[src/rtl/au_sub_serial.sv]
// au_sub_serial: digit-serial subtractor, d = a - b - bi over WIDTH bits,
// DIGIT bits per clock with a rippled borrow register between digits.
// Optional build macro AU_SUB_SERIAL_SAT_EN: unsigned saturation, the
// result is forced to zero when the final borrow is set (bo stays true).
module au_sub_serial #(
  parameter int WIDTH = 32,
  parameter int DIGIT = 8
) (
  input  logic             clk,
  input  logic             rst_n,
  input  logic             in_valid,
  output logic             in_ready,
  input  logic [WIDTH-1:0] a,
  input  logic [WIDTH-1:0] b,
  input  logic             bi,
  output logic             out_valid,
  input  logic             out_ready,
  output logic [WIDTH-1:0] d,
  output logic             bo
);

  localparam int NDIG = (WIDTH + DIGIT - 1) / DIGIT;
  // Operands are padded to a whole number of digits so the last digit
  // reads zero-extended bits.
  localparam int PW   = NDIG * DIGIT;
  localparam int CW   = (NDIG > 1) ? $clog2(NDIG) : 1;
  localparam logic [WIDTH-1:0] DMASK = WIDTH'({DIGIT{1'b1}});
  localparam logic [CW-1:0]    LAST  = CW'(NDIG - 1);

  typedef enum logic [1:0] {IDLE, RUN, DONE} state_t;

  state_t           state_q, state_d;
  logic [PW-1:0]    a_q, a_d, b_q, b_d;
  logic [WIDTH-1:0] res_q, res_d;
  logic [CW-1:0]    cnt_q, cnt_d;
  logic             br_q, br_d;
  logic             bo_q, bo_d;

  logic [31:0]      base;
  logic [DIGIT-1:0] a_dig, b_dig;
  logic [DIGIT:0]   diff;

  // Current digit slice and its DIGIT+1 bit difference; MSB is the borrow.
  always_comb begin
    base  = 32'(cnt_q) * 32'(DIGIT);
    a_dig = DIGIT'(a_q >> base);
    b_dig = DIGIT'(b_q >> base);
    diff  = {1'b0, a_dig} - {1'b0, b_dig} - {{DIGIT{1'b0}}, br_q};
  end

  // Next-state and datapath update.
  always_comb begin
    state_d = state_q;
    a_d     = a_q;
    b_d     = b_q;
    res_d   = res_q;
    cnt_d   = cnt_q;
    br_d    = br_q;
    bo_d    = bo_q;
    case (state_q)
      IDLE: begin
        if (in_valid) begin
          a_d     = PW'(a);
          b_d     = PW'(b);
          br_d    = bi;
          cnt_d   = '0;
          state_d = RUN;
        end
      end
      RUN: begin
        // Shifting in a WIDTH-wide word drops the padding bits of a
        // partial final digit.
        res_d = (res_q & ~(DMASK << base)) | (WIDTH'(diff[DIGIT-1:0]) << base);
        br_d  = diff[DIGIT];
        cnt_d = cnt_q + CW'(1);
        if (cnt_q == LAST) begin
          bo_d    = diff[DIGIT];
          state_d = DONE;
`ifdef AU_SUB_SERIAL_SAT_EN
          if (diff[DIGIT]) res_d = '0;
`else
`endif
        end
      end
      DONE: begin
        if (out_ready) state_d = IDLE;
      end
      default: state_d = IDLE;
    endcase
  end

  // State and datapath registers.
  always_ff @(posedge clk or negedge rst_n) begin
    if (!rst_n) begin
      state_q <= IDLE;
      a_q     <= '0;
      b_q     <= '0;
      res_q   <= '0;
      cnt_q   <= '0;
      br_q    <= 1'b0;
      bo_q    <= 1'b0;
    end else begin
      state_q <= state_d;
      a_q     <= a_d;
      b_q     <= b_d;
      res_q   <= res_d;
      cnt_q   <= cnt_d;
      br_q    <= br_d;
      bo_q    <= bo_d;
    end
  end

  assign in_ready  = (state_q == IDLE);
  assign out_valid = (state_q == DONE);
  assign d         = res_q;
  assign bo        = bo_q;

endmodule

[config.mk]
export PLATFORM = asap7
export DESIGN_NAME = au_sub_serial
export DESIGN_NICKNAME = d
export VERILOG_FILES = /design/src/rtl/au_sub_serial.sv
export SDC_FILE = /design/constraint.sdc
export NUM_CORES = 1
export LEC_CHECK = 0
export ABC_AREA = 1
export BUFFER_PORTS_ARGS = -buffer_cell BUFx2_ASAP7_75t_R
export CAP_MARGIN = 30
export CORE_UTILIZATION = 52
export CORNER = WC
export DETAILED_ROUTE_END_ITERATION = 8
export PLACE_DENSITY_LB_ADDON = 0.25
export SKIP_LAST_GASP = 1
export SYNTH_ARGS = -nofsm -noshare
export SYNTH_HDL_FRONTEND = slang
export SYNTH_SLANG_ARGS = --single-unit
[constraint.sdc]
# times in ps, capacitances in fF
create_clock -name clk -period 730 [get_ports clk]
set_input_delay 109.5 -clock clk [delete_from_list [all_inputs] [get_ports clk]]
set_output_delay 109.5 -clock clk [all_outputs]
set_load 10 [all_outputs]
---- Word-level counts from Yosys, hierarchy flattened ----
Index checks and enable logic that the tools add are counted.
storage, ports and cells
  bits in registers ....................... 102
  output and inout bits ................... 35
  logic and storage cells ................. 37
operators by class
  add/subtract/negate cells ............... 3
  equality and inequality tests ........... 6
  shifts and indexed selects .............. 4
  mux-type cells .......................... 8
  bitwise logic cells ..................... 3
  reduce and logical (&&, ||, !) cells .... 6
operator list
  cell                                                  count
  >> shifter 32 x 5 -> 8 bit                            2
  AND 32 bit                                            1
  inverter 32 bit                                       1
  OR 32 bit                                             1
  << shifter 8 x 5 -> 32 bit                            1
  << shifter 8 x 5 -> 32 bit (first input constant)     1
  subtractor 8 x 8 -> 9 bit                             1
  subtractor 9 x 1 -> 9 bit                             1
  two-way mux 2 bit                                     4
  case mux 2 bit (3 select lines)                       1
  AND reduction 2 bit                                   3
  equality test 2 bit (second input constant)           2
  != test 2 bit (second input constant)                 2
  case mux 2 bit (2 select lines)                       1
  AND reduction 3 bit                                   1
  adder 2 x 1 -> 2 bit (second input constant)          1
  equality test 2 x 1 -> 1 bit (second input constant)  1
  zero test 2 bit                                       1
  != test 2 x 1 -> 1 bit (second input constant)        1
  case mux 1 bit (2 select lines)                       1
  nonzero test 2 bit                                    1
  two-way mux 1 bit                                     1

---- Logic depth before layout (Yosys ltp) ----
Gate-level depths: netlist of run 1.
  depth in word-level cells ............... 5
  depth in mapped cells ................... 19

---- Least setup slack after synthesis of run 1 ----
No wires, ideal clock.
  path type ............................... register -> register
  from .................................... register cnt_q[0]
  to ...................................... register res_q[28], in the netlist d[28]
  setup time .............................. 35.5 ps
  arrival ................................. 684.9 ps
  setup slack ............................. 9.5 ps
  cell stages (with the launch flop) ...... 17
  period minus slack after synthesis ...... 720.5 ps
  cells stage by stage .................... DFFASRHQNx1 -> BUFx12f -> BUFx6f -> NOR2x1 -> INVx1 -> OA22x2 -> OA21x2 -> OA21x2 -> FAx1 -> INVx1 -> FAx1 -> AOI21x1 -> AOI21x1 -> NOR2x2 -> XOR2x2 -> NAND2x1 -> OA21x2
between the ends
  cells in the longest elaborated chain, start to end .. 5
  elaborated cells between the ends (all ways) .. 9
ends and longest elaborated chain
  what                                                  RTL line  source
  start: declaration                                    35        logic [CW-1:0] cnt_q, cnt_d;
  start signal: assignment                              107       cnt_q <= cnt_d;
  >> shifter 32 x 5 -> 8 bit, on equally long branches  46, 47
  subtractor 8 x 8 -> 9 bit                             48        diff = {1'b0, a_dig} - {1'b0, b_dig} - {{DIGIT{1'b0}}, br_q};
  subtractor 9 x 1 -> 9 bit                             48
  << shifter 8 x 5 -> 32 bit                            73        res_d = (res_q & ~(DMASK << base)) | (WIDTH'(diff[DIGIT-1:0]) << base);
  OR 32 bit (*)                                         73
  end signal: assignment                                106       res_q <= res_d;
  end: declaration                                      34        logic [WIDTH-1:0] res_q, res_d;
Mark *: on every way between the ends. The rest lies on a longest branch, timed or not.
A chain may end at the register's enable or synchronous reset.

---- Worst setup path after layout of run 1 ----
  from .................................... register cnt_q[0]
  to ...................................... register res_q[20], in the netlist d[20]
Same word-level chain as after synthesis.

==> impl_results.md, run 1 <==
- Slew headroom: 0.290
- Routed wl M4: 146 µm
- Yosys reg bits: 102
- Clock Latency Late Sink: about 97 ps
- Vias in the first global route: around 5200
- Chip Width: between 10 and 15 µm
- Initial DRC count: between 100 and 150
- Top post-synthesis cells by area: DFFASRHQNx1 47%, NOR2x1 14%, AO21x1 8.4%, NAND2x1 3.8%, OAI21x1 3.7%
- Final core occ: 0.624
- Root Driver: BUFx4
- # IOs: around 100
- HPWL Detailed: between 1000 and 1500 µm
- Fin area: between 90 and 100 µm²
- CP Launch Type: register
- Via/cell ratio: about 6
- Sequential cell area: a little under 40 µm²
- GRT Util Overall: 0.0909
- M3 WL post-DR: approximately 740 µm
- Global-route wire length before repair: 2490 µm
- Worst-path clk slew: 42 ps
- Final Skew: 7.40 ps
- WP data required: approximately 800 ps
- Cell mode on critical path: OA21x2
- Area grow syn2layout: 17.7%
- M2 WL: ~570 µm
- Avg WL per Cell: between 1.5 and 2 µm
- Largest net degree at the start of global routing: 84
- ANT cells: 0
- Routed WL: between 1500 and 2000 µm
- Worst-path cell chain: BUFx3 > BUFx2 > NOR2x1 > INVx2 > OA21x2 > OA21x2 > FAx1 > INVx1 > FAx1 > AOI21x1 > AOI21x1 > NOR2x2 > XOR2x2 > NAND2x1 > OA21x2
- Sequential area share after synthesis: 0.469
- RSZ-0062 raised after global routing: no
- Total die area: ~210 µm²
- GP Congestion: 0.605
- DR pass1 iterations: 4
- Synth warn: 1
- Post-layout net count: 852
- Die extent in y: 14.6 µm
- Share of layout cells above drive strength 1: 0.254
- Post-synthesis cell type count: 34
- Synthesized cell area: just over 80 µm²
- Initial Util: 0.530
- Largest area contributor in the netlist: DFFASRHQNx1
- CP max-delay cell: DFFASRHQNx1
- Deepest clock path buffer count: 2
- CP endpoint kind: register
- Mean post-synth cell area: between 0.1 and 0.15 µm²
- GR Overflow Total: 0
- Post-route DRC: 0
- Crit Path Category: reg2reg
- Placed cell count: between 800 and 900
- Row Count: 46
- Post-Syn Instances: 578
- Via count: approximately 5400
- Tmin final: 691 ps
- Maximum clock frequency: roughly 1.4 GHz
- Arr. time, crit path: around 760 ps
- Top Layer Used: M5
- Max-Cap Viols: 0
- Setup violators final: 0
- Hold WC Path Type: in2async
- Final instance count without filler cells: between 800 and 900
- Outcome: complete, no violations
- ANT nets after route: 0
- Final Hold Violating Endpoints: 0
- TritonCTS Sinks: between 100 and 150
- Cells on worst reg2reg path: 15
- Part of the cycle the worst path needs: 0.946
- IO buf count: between 100 and 150
- CP peak stage delay: just over 100 ps
- Core area: 156 µm²
- Fillers: between 800 and 900
- CTS tree: done
- DP Area: 95.0 µm²
- Multi-input gate area: around 37 µm²
- Worst-path fanout max: 4
- Post-Route Setup TNS: 0 ps
- CTS H-Tree Depth: 3
- Post-synth top area share: 0.469
- Total CTS buffers: 9
- Worst-Margin Slew: 227 ps
- Final Max Slew Viols: 0
[logic make-up after synthesis]
group / count (synthesis) / synth area share
and+or+nand+nor: 202 / 0.227
AOI/OAI and AO/OA: 157 / 0.194
DFF: 102 / 0.469
buffers and inverters: 100 / 0.0778
xor gates and xnor gates: 13 / 0.0260
adders and majority gates: 3 / 0.00654
other: 1 / 0.000530
[layer usage]
layer  global-route usage  up-vias
M1                      -     2108
M2                  0.209     2917
M3                  0.178      297
M4                 0.0260       58
M5                 0.0349        0
M6                      0        0
M7                      0        -
[repair_timing]
action	in CTS	in global routing
pin swaps	0	1
hold buffers	0	0
resized for setup	0	2
setup buffers	3	2
setup endpoints to repair	4	13
[area by class of cell]
| type | count | share of cell area |
|---|---|---|
| Sequential cell | 102 | 0.398 |
| Tie cell | 102 | 0.0460 |
| Tap cell | 92 | 0.0276 |
| Inverter | 72 | 0.0351 |
| Timing Repair Buffer | 119 | 0.0910 |
| Clock inverter | 2 | 0.00180 |
| Clock buffer | 13 | 0.0152 |
| Multi-Input combinational cell | 375 | 0.385 |
[cells in the final DEF, fill, tap and decap left out, drive strengths merged]
master	instances
NOR2	142
BUF	132
DFFASRHQN	102
TIEHI	102
AO21	79
INV	74
NAND2	45
OAI21	26
AOI21	23
OA21	19
XOR2	10
AND2	6
OR2	3
AND3	3
AOI22	3
XNOR2	3
OAI22	2
AO221	2
OA22	2
NAND3	2
FA	2
OR3	1
AO32	1
MAJ	1
[sequential cells by signal, summed over array words and instances, names as in the netlist]
name	cells
cnt_q	2
b_q	32
br_q	1
bo	1
d	32
a_q	32
state_q	2
[synthesized netlist by cell type]
library cell / instances
OAI22x1: 2
INVx2: 5
XNOR2x2: 1
MAJx2: 1
AO221x1: 2
AO21x1: 79
XOR2x1: 2
NAND2x2: 9
OA22x2: 2
XOR2x2: 8
FAx1: 2
AO32x1: 1
AND3x1: 3
NAND2x1: 36
AND2x2: 6
OR2x2: 3
BUFx4f: 2
TIEHIx1: 1
BUFx12f: 4
AOI22x1: 3
NOR2x1: 136
OR3x1: 1
NOR2x2: 6
OA21x2: 19
AOI21x1: 23
BUFx2: 20
DFFASRHQNx1: 102
NAND3x1: 2
INVx8: 1
INVx1: 64
BUFx6f: 2
INVx3: 2
XNOR2x1: 2
OAI21x1: 26
[per-stage QoR]
step / hold slack (ps) / worst slack [ps]
floorplan: 81.3 / 9.53
global placement: 102 / 28.3
detailed placement: 102 / 4.41
CTS: 32.6 / 22.9
global route: 26.6 / 6.60
finish: 35.5 / 39.4
[path summary, 6_finish.rpt]
| kind | to | slack [ps] | startpoint |
|---|---|---|---|
| max | d[20] | 39 | cnt_q[0] |
| min in group clk | a_q[11] | 36 | a[11] |
| max reg2reg | d[20] | 39 | cnt_q[0] |
| max in group asynchronous | a_q[0] | 507 | rst_n |
| min | b_q[31] | 36 | rst_n |
| min reg2reg | d[22] | 101 | d[22] |
[worst max-delay path, delay by kind of cell, from the launching register on]
kind / cells / cell delay [ps]
buf+inv: 4 / 136
compound gates: 5 / 186
simple gates: 3 / 91
flops: 1 / 103
xor+xnor: 1 / 56
fa+ha+maj: 2 / 90
Power of run 1 is not shown: default switching activity piles up to over one toggle a cycle in this logic, so the estimate is an artifact.
==> inputs of run 2 (changes only) <==
ABC_AREA = 0   (was 1)
==> run 2 against run 1 <==
Core utilization is 0.24 points higher; count of clock-buffer cells in the layout is 1 lower; routed wire length is 4.0% higher; highest routed layer unchanged.
==> impl_results.md, run 2 <==
- Top-count cell post-synth: DFFASRHQNx1
- Tmin final: 671 ps
- Synth warn: 1
- Post_cts resized: 0
- CP Depth: 12
- Commonest non-fill, non-tap cell in the layout: BUFx2
- Crit Path Category: reg2reg
- Worst-Margin Slew: 274 ps
- Family with the most delay on the worst path: compound AO/OA/AOI/OAI gates
- Main synth FF type: DFFASRHQNx1
- WP data required: roughly 800 ps
- RSZ-0062 raised after global routing: no
- Worst r2r src: cnt_q[0]
- Final Hold Violating Endpoints: 0
- GRT Util Overall: 0.0940
- GP Congestion: roughly 0.6
- Via count: around 5500
- CP Launch Type: register
- Buffer count from post-CTS setup fixing: 0
- DP Area: 96.0 µm²
- Fillers: between 800 and 900
- CP endpoint kind: register
- Top post-synthesis cells by area: DFFASRHQNx1 47%, AO21x1 8.9%, NOR2x1 7.2%, AO211x2 5.6%, NAND2x1 4.2%
- Setup violators final: 0
- Share of layout cells above drive strength 1: 0.339
- Async set or reset register ratio after synthesis: 1.00
- Max-Cap Viols: 0
- Most frequent cells in the layout: 107 x BUFx2, 102 x DFFASRHQNx1, 102 x TIEHIx1, 85 x AO21x1, 68 x NOR2x1
- Post-synth top area share: 0.465
- IO buf count: between 100 and 150
- Row Count: 46
- Worst R2R End: d[21]
- Arr. time, crit path: ~740 ps
- ANT nets after route: 0
- CTS H-Tree Depth: 3
- Core area: 156 µm²
- Worst Setup EP: d[21]
- Outcome: complete, no violations
- Chip Width: about 15 µm
- Largest area contributor in the netlist: DFFASRHQNx1
- CP peak stage delay: roughly 110 ps
- Via/cell ratio: between 6 and 7
- Yosys reg bits: around 100
- Worst-path fanout max: 41
- Routed WL: ~1600 µm
- Area grow syn2layout: 17.8%
- TritonCTS Sinks: 102
- Initial Util: 0.532
- Post-Route Setup TNS: 0 ps
- Sequential area share after synthesis: 0.465
- Maximum clock frequency: 1.49 GHz
- Deepest clock path buffer count: 2
- Global-route wire length before repair: about 2600 µm
- Die extent in y: 14.6 µm
- HPWL Detailed: between 1000 and 1500 µm
- Final Skew: around 8.2 ps
- ANT cells: 0
- CP max-delay cell: DFFASRHQNx1
- Mean post-synth cell area: between 0.1 and 0.15 µm²
- DR pass1 iterations: 4
- Root Driver: BUFx4
- Largest net degree at the start of global routing: 54
- Clock Latency Late Sink: roughly 99 ps
- GR Overflow Total: 0
- Post-layout net count: between 800 and 900
- WP buf/inv: 2
- Post-Syn Instances: approximately 560
- Hold WC Path Type: in2reg
- Commonest cells post-synth: 102 x DFFASRHQNx1, 85 x AO21x1, 68 x NOR2x1, 57 x INVx1, 40 x NAND2x1
- CTS tree: done
- Fin area: between 90 and 100 µm²
- Cell mode on critical path: AO21x1
- Worst-path clk slew: 46 ps
- Slew headroom: 0.142
- Reg2reg setup slack: 59 ps
- Avg WL per Cell: between 1.5 and 2 µm
- Total die area: 214 µm²
- Post-synthesis cell type count: 40
- Part of the cycle the worst path needs: 0.919
- # IOs: 104
- Post-route DRC: 0
- Hold-fix buffers, CTS: 0
- Synthesized cell area: roughly 83 µm²
- Initial DRC count: 169
- Total CTS buffers: 9
- Vias in the first global route: between 5000 and 6000
- Worst-path cell chain: BUFx5 > NAND2x1 > OA211x2 > AO21x1 > FAx1 > INVx1 > FAx1 > AO21x1 > OA21x2 > AO21x1 > XNOR2x1 > OA21x2
- Crit. Startpoint: cnt_q[0]
- Cells on worst reg2reg path: 12
- Final Max Slew Viols: 0
==> run 2: area by class of cell <==
cell class / instances / area (µm²) / area share
tap: 92 / 2.68 / 0.0274
sequential: 102 / 38.7 / 0.395
inverter: 59 / 2.62 / 0.0268
timing repair buffer: 114 / 8.54 / 0.0873
multi-input combinational: 364 / 39.1 / 0.399
clock inverter: 4 / 0.321 / 0.00328
tie: 102 / 4.46 / 0.0456
clock buffer: 12 / 1.50 / 0.0153
==> run 2: how the worst min path moves through the flow <==
stage / start / end / cells past startpoint
2_1_floorplan: rst_n / a_q[0] / 0
3_3_place_gp: br_q / br_q / 1
3_5_place_dp: br_q / br_q / 1
4_1_cts: b[26] / b_q[26] / 2
5_1_grt: b[15] / b_q[15] / 2
6_report: b[18] / b_q[18] / 2
==> run 2: cells by family after synthesis <==
kind of cell	Yosys count	share of synthesized area
compound gates	184	0.265
simple gates	166	0.177
flops	102	0.465
buf+inv	90	0.0640
xor+xnor	11	0.0218
fa+ha+maj	3	0.00649
other cells	1	0.000526
==> run 2: metal layers <==
layer  wire, µm  share of wire  GRT usage
M3          783           0.49      0.188
M4          156          0.098     0.0318
M5           61          0.038     0.0301
M6            0              0          0
M7            0              0          0
M2          593           0.37      0.212
==> run 2: per-stage QoR <==
| step | util | hold WS [ps] | setup slack (ps) | cells |
|---|---|---|---|---|
| 6_report | 0.626 | 33.0 | 59.4 | 849 |
| 3_3_place_gp | 0.615 | 96.9 | 78.6 | 833 |
| 2_1_floorplan | - | 81.3 | 38.9 | 658 |
| 4_1_cts | 0.626 | 30.3 | 61.0 | 849 |
| 5_1_grt | 0.626 | 23.3 | 31.4 | 849 |
| 3_5_place_dp | 0.615 | 96.1 | 70.6 | 833 |
Power of run 2 is left out for the same reason.
==> inputs of run 3 (changes only) <==
CAP_MARGIN = default   (was 30)
CORE_UTILIZATION = 50   (was 52)
==> run 3 against run 2 <==
Clock skew grew 0.54 ps; sequential cell count is the same; critical path depth shrank 3; worst setup slack lost 6.1 ps; core utilization shrank 2.6 points; routed wire length shrank 1.0%; register-to-register slack lost 6 ps; critical endpoint is now d[15].
==> impl_results.md, run 3 (synthesis gave the netlist of run 2 again) <==
- Total CTS buffers: 9
- Crit Path Category: reg2reg
- Hold-fix buffers, CTS: 0
- Cells on Worst Hold Path: 2
- Commonest non-fill, non-tap cell in the layout: BUFx2
- Area grow syn2layout: 17.8%
- GRT Util Overall: 0.0885
- Routed WL: 1580 µm
- M2 WL: between 600 and 700 µm
- Final Skew: slightly below 9 ps
- Worst r2r src: cnt_q[0]
- Tmin final: a little under 700 ps
- CTS H-Tree Depth: 3
- Root Driver: BUFx4
- GR Overflow Total: 0
- Initial Util: 0.509
- Arr. time, crit path: 768 ps
- Total die area: 222 µm²
- Via count: 5504
- Multi-input gate area: ~39 µm²
- Hold Startpoint: b[21]
- GP Congestion: roughly 0.59
- Via/cell ratio: approximately 6.5
- Core area: 163 µm²
- Vias in the first global route: about 5300
- Initial DRC count: 163
- WP data required: just over 800 ps
- Fillers: 880
- Chip Width: 14.9 µm
- Row Count: 47
- Maximum clock frequency: 1.48 GHz
- ANT nets after route: 0
- Largest net degree at the start of global routing: between 50 and 60
- Die extent in y: approximately 15 µm
- Worst Hold End: b_q[21]
- Clock Latency Late Sink: a little under 100 ps
- Deepest clock path buffer count: 2
- Hold WC Path Type: in2reg
- CTS tree: done
- TritonCTS Sinks: 102
- # IOs: ~100
- CP endpoint kind: register
- Most frequent cells in the layout: 107 x BUFx2, 102 x DFFASRHQNx1, 102 x TIEHIx1, 85 x AO21x1, 68 x NOR2x1
- Post-route DRC: 0
- Sequential cell area: about 39 µm²
- Post-Route Setup TNS: 0 ps
- Worst-path fanout max: 17
- RSZ-0062 raised after global routing: no
- Final Hold Violating Endpoints: 0
- DR pass1 iterations: 4
- Reg2reg setup slack: 53 ps
- HPWL Detailed: between 1000 and 1500 µm
- CP Launch Type: register
- Final Max Slew Viols: 0
- Buffer count from post-CTS setup fixing: 0
- Share of layout cells above drive strength 1: 0.339
- Worst-path clk slew: between 40 and 50 ps
- IO buf count: 103
- Slew headroom: 0.385
- Cells on worst reg2reg path: 9
- Worst R2R End: d[15]
- Routed wl M4: 152 µm
- Post_cts resized: 0
- Avg WL per Cell: ~1.9 µm
- Setup violators final: 0
- Max-Cap Viols: 0
- Outcome: complete, no violations
- Part of the cycle the worst path needs: 0.927
- Global-route wire length before repair: around 2600 µm
- Crit. Startpoint: cnt_q[0]
- ANT cells: 0
- Worst-Margin Slew: 197 ps
- M3 WL post-DR: 760 µm
- Post-layout net count: 823
==> run 3: cell types whose count changed in the layout (fill, tap and decap cells not counted), sizes merged <==
cell	before	now
INV	63	65
BUF	126	123
CKINVDC	0	1
==> run 3: critical path, stage by stage (launching register included) <==
cell and delay (ps):
DFFASRHQNx1 119, INVx2 66, BUFx3 78, AOI211x1 65, OA211x2 77, OR5x1 76, AND4x2 37, OR4x1 61
AO22x2 48, OA21x2 38
==> run 3: metal layers <==
metal / vias to the layer above / global-route usage / share of wire
M7: - / 0 / 0
M6: 0 / 0 / 0
M5: 0 / 0.0288 / 0.035
M4: 57 / 0.0289 / 0.096
M3: 306 / 0.172 / 0.48
M2: 3007 / 0.206 / 0.39
M1: 2134 / - / -
==> run 3: layout make-up <==
class	count	share of cell area
Multi-Input combinational cell	364	0.399
Timing Repair Buffer	114	0.0870
Tap cell	94	0.0280
Tie cell	102	0.0456
Clock inverter	7	0.00909
Clock buffer	9	0.00938
Inverter	59	0.0268
Sequential cell	102	0.395
==> run 3: worst max path at each step <==
stage	to
6_report	d[15]
2_1_floorplan	d[29]
3_3_place_gp	d[29]
3_5_place_dp	d[15]
5_1_grt	d[15]
4_1_cts	d[15]
==> run 3: per-stage QoR <==
step | cells | hold slack, ps | setup slack [ps] | utilization | instance area (µm²)
final | 851 | 32.6 | 53.3 | 0.600 | 97.9
after global routing | 851 | 24.1 | 32.5 | 0.600 | 97.9
after CTS | 851 | 29.4 | 59.3 | 0.600 | 97.9
after detailed placement | 835 | 100 | 69.5 | 0.589 | 96.1
after global placement | 835 | 96.6 | 86.3 | 0.589 | 96.1
after floorplan | 658 | 81.3 | 38.9 | - | 87.5
Power of run 3 is left out for the same reason.
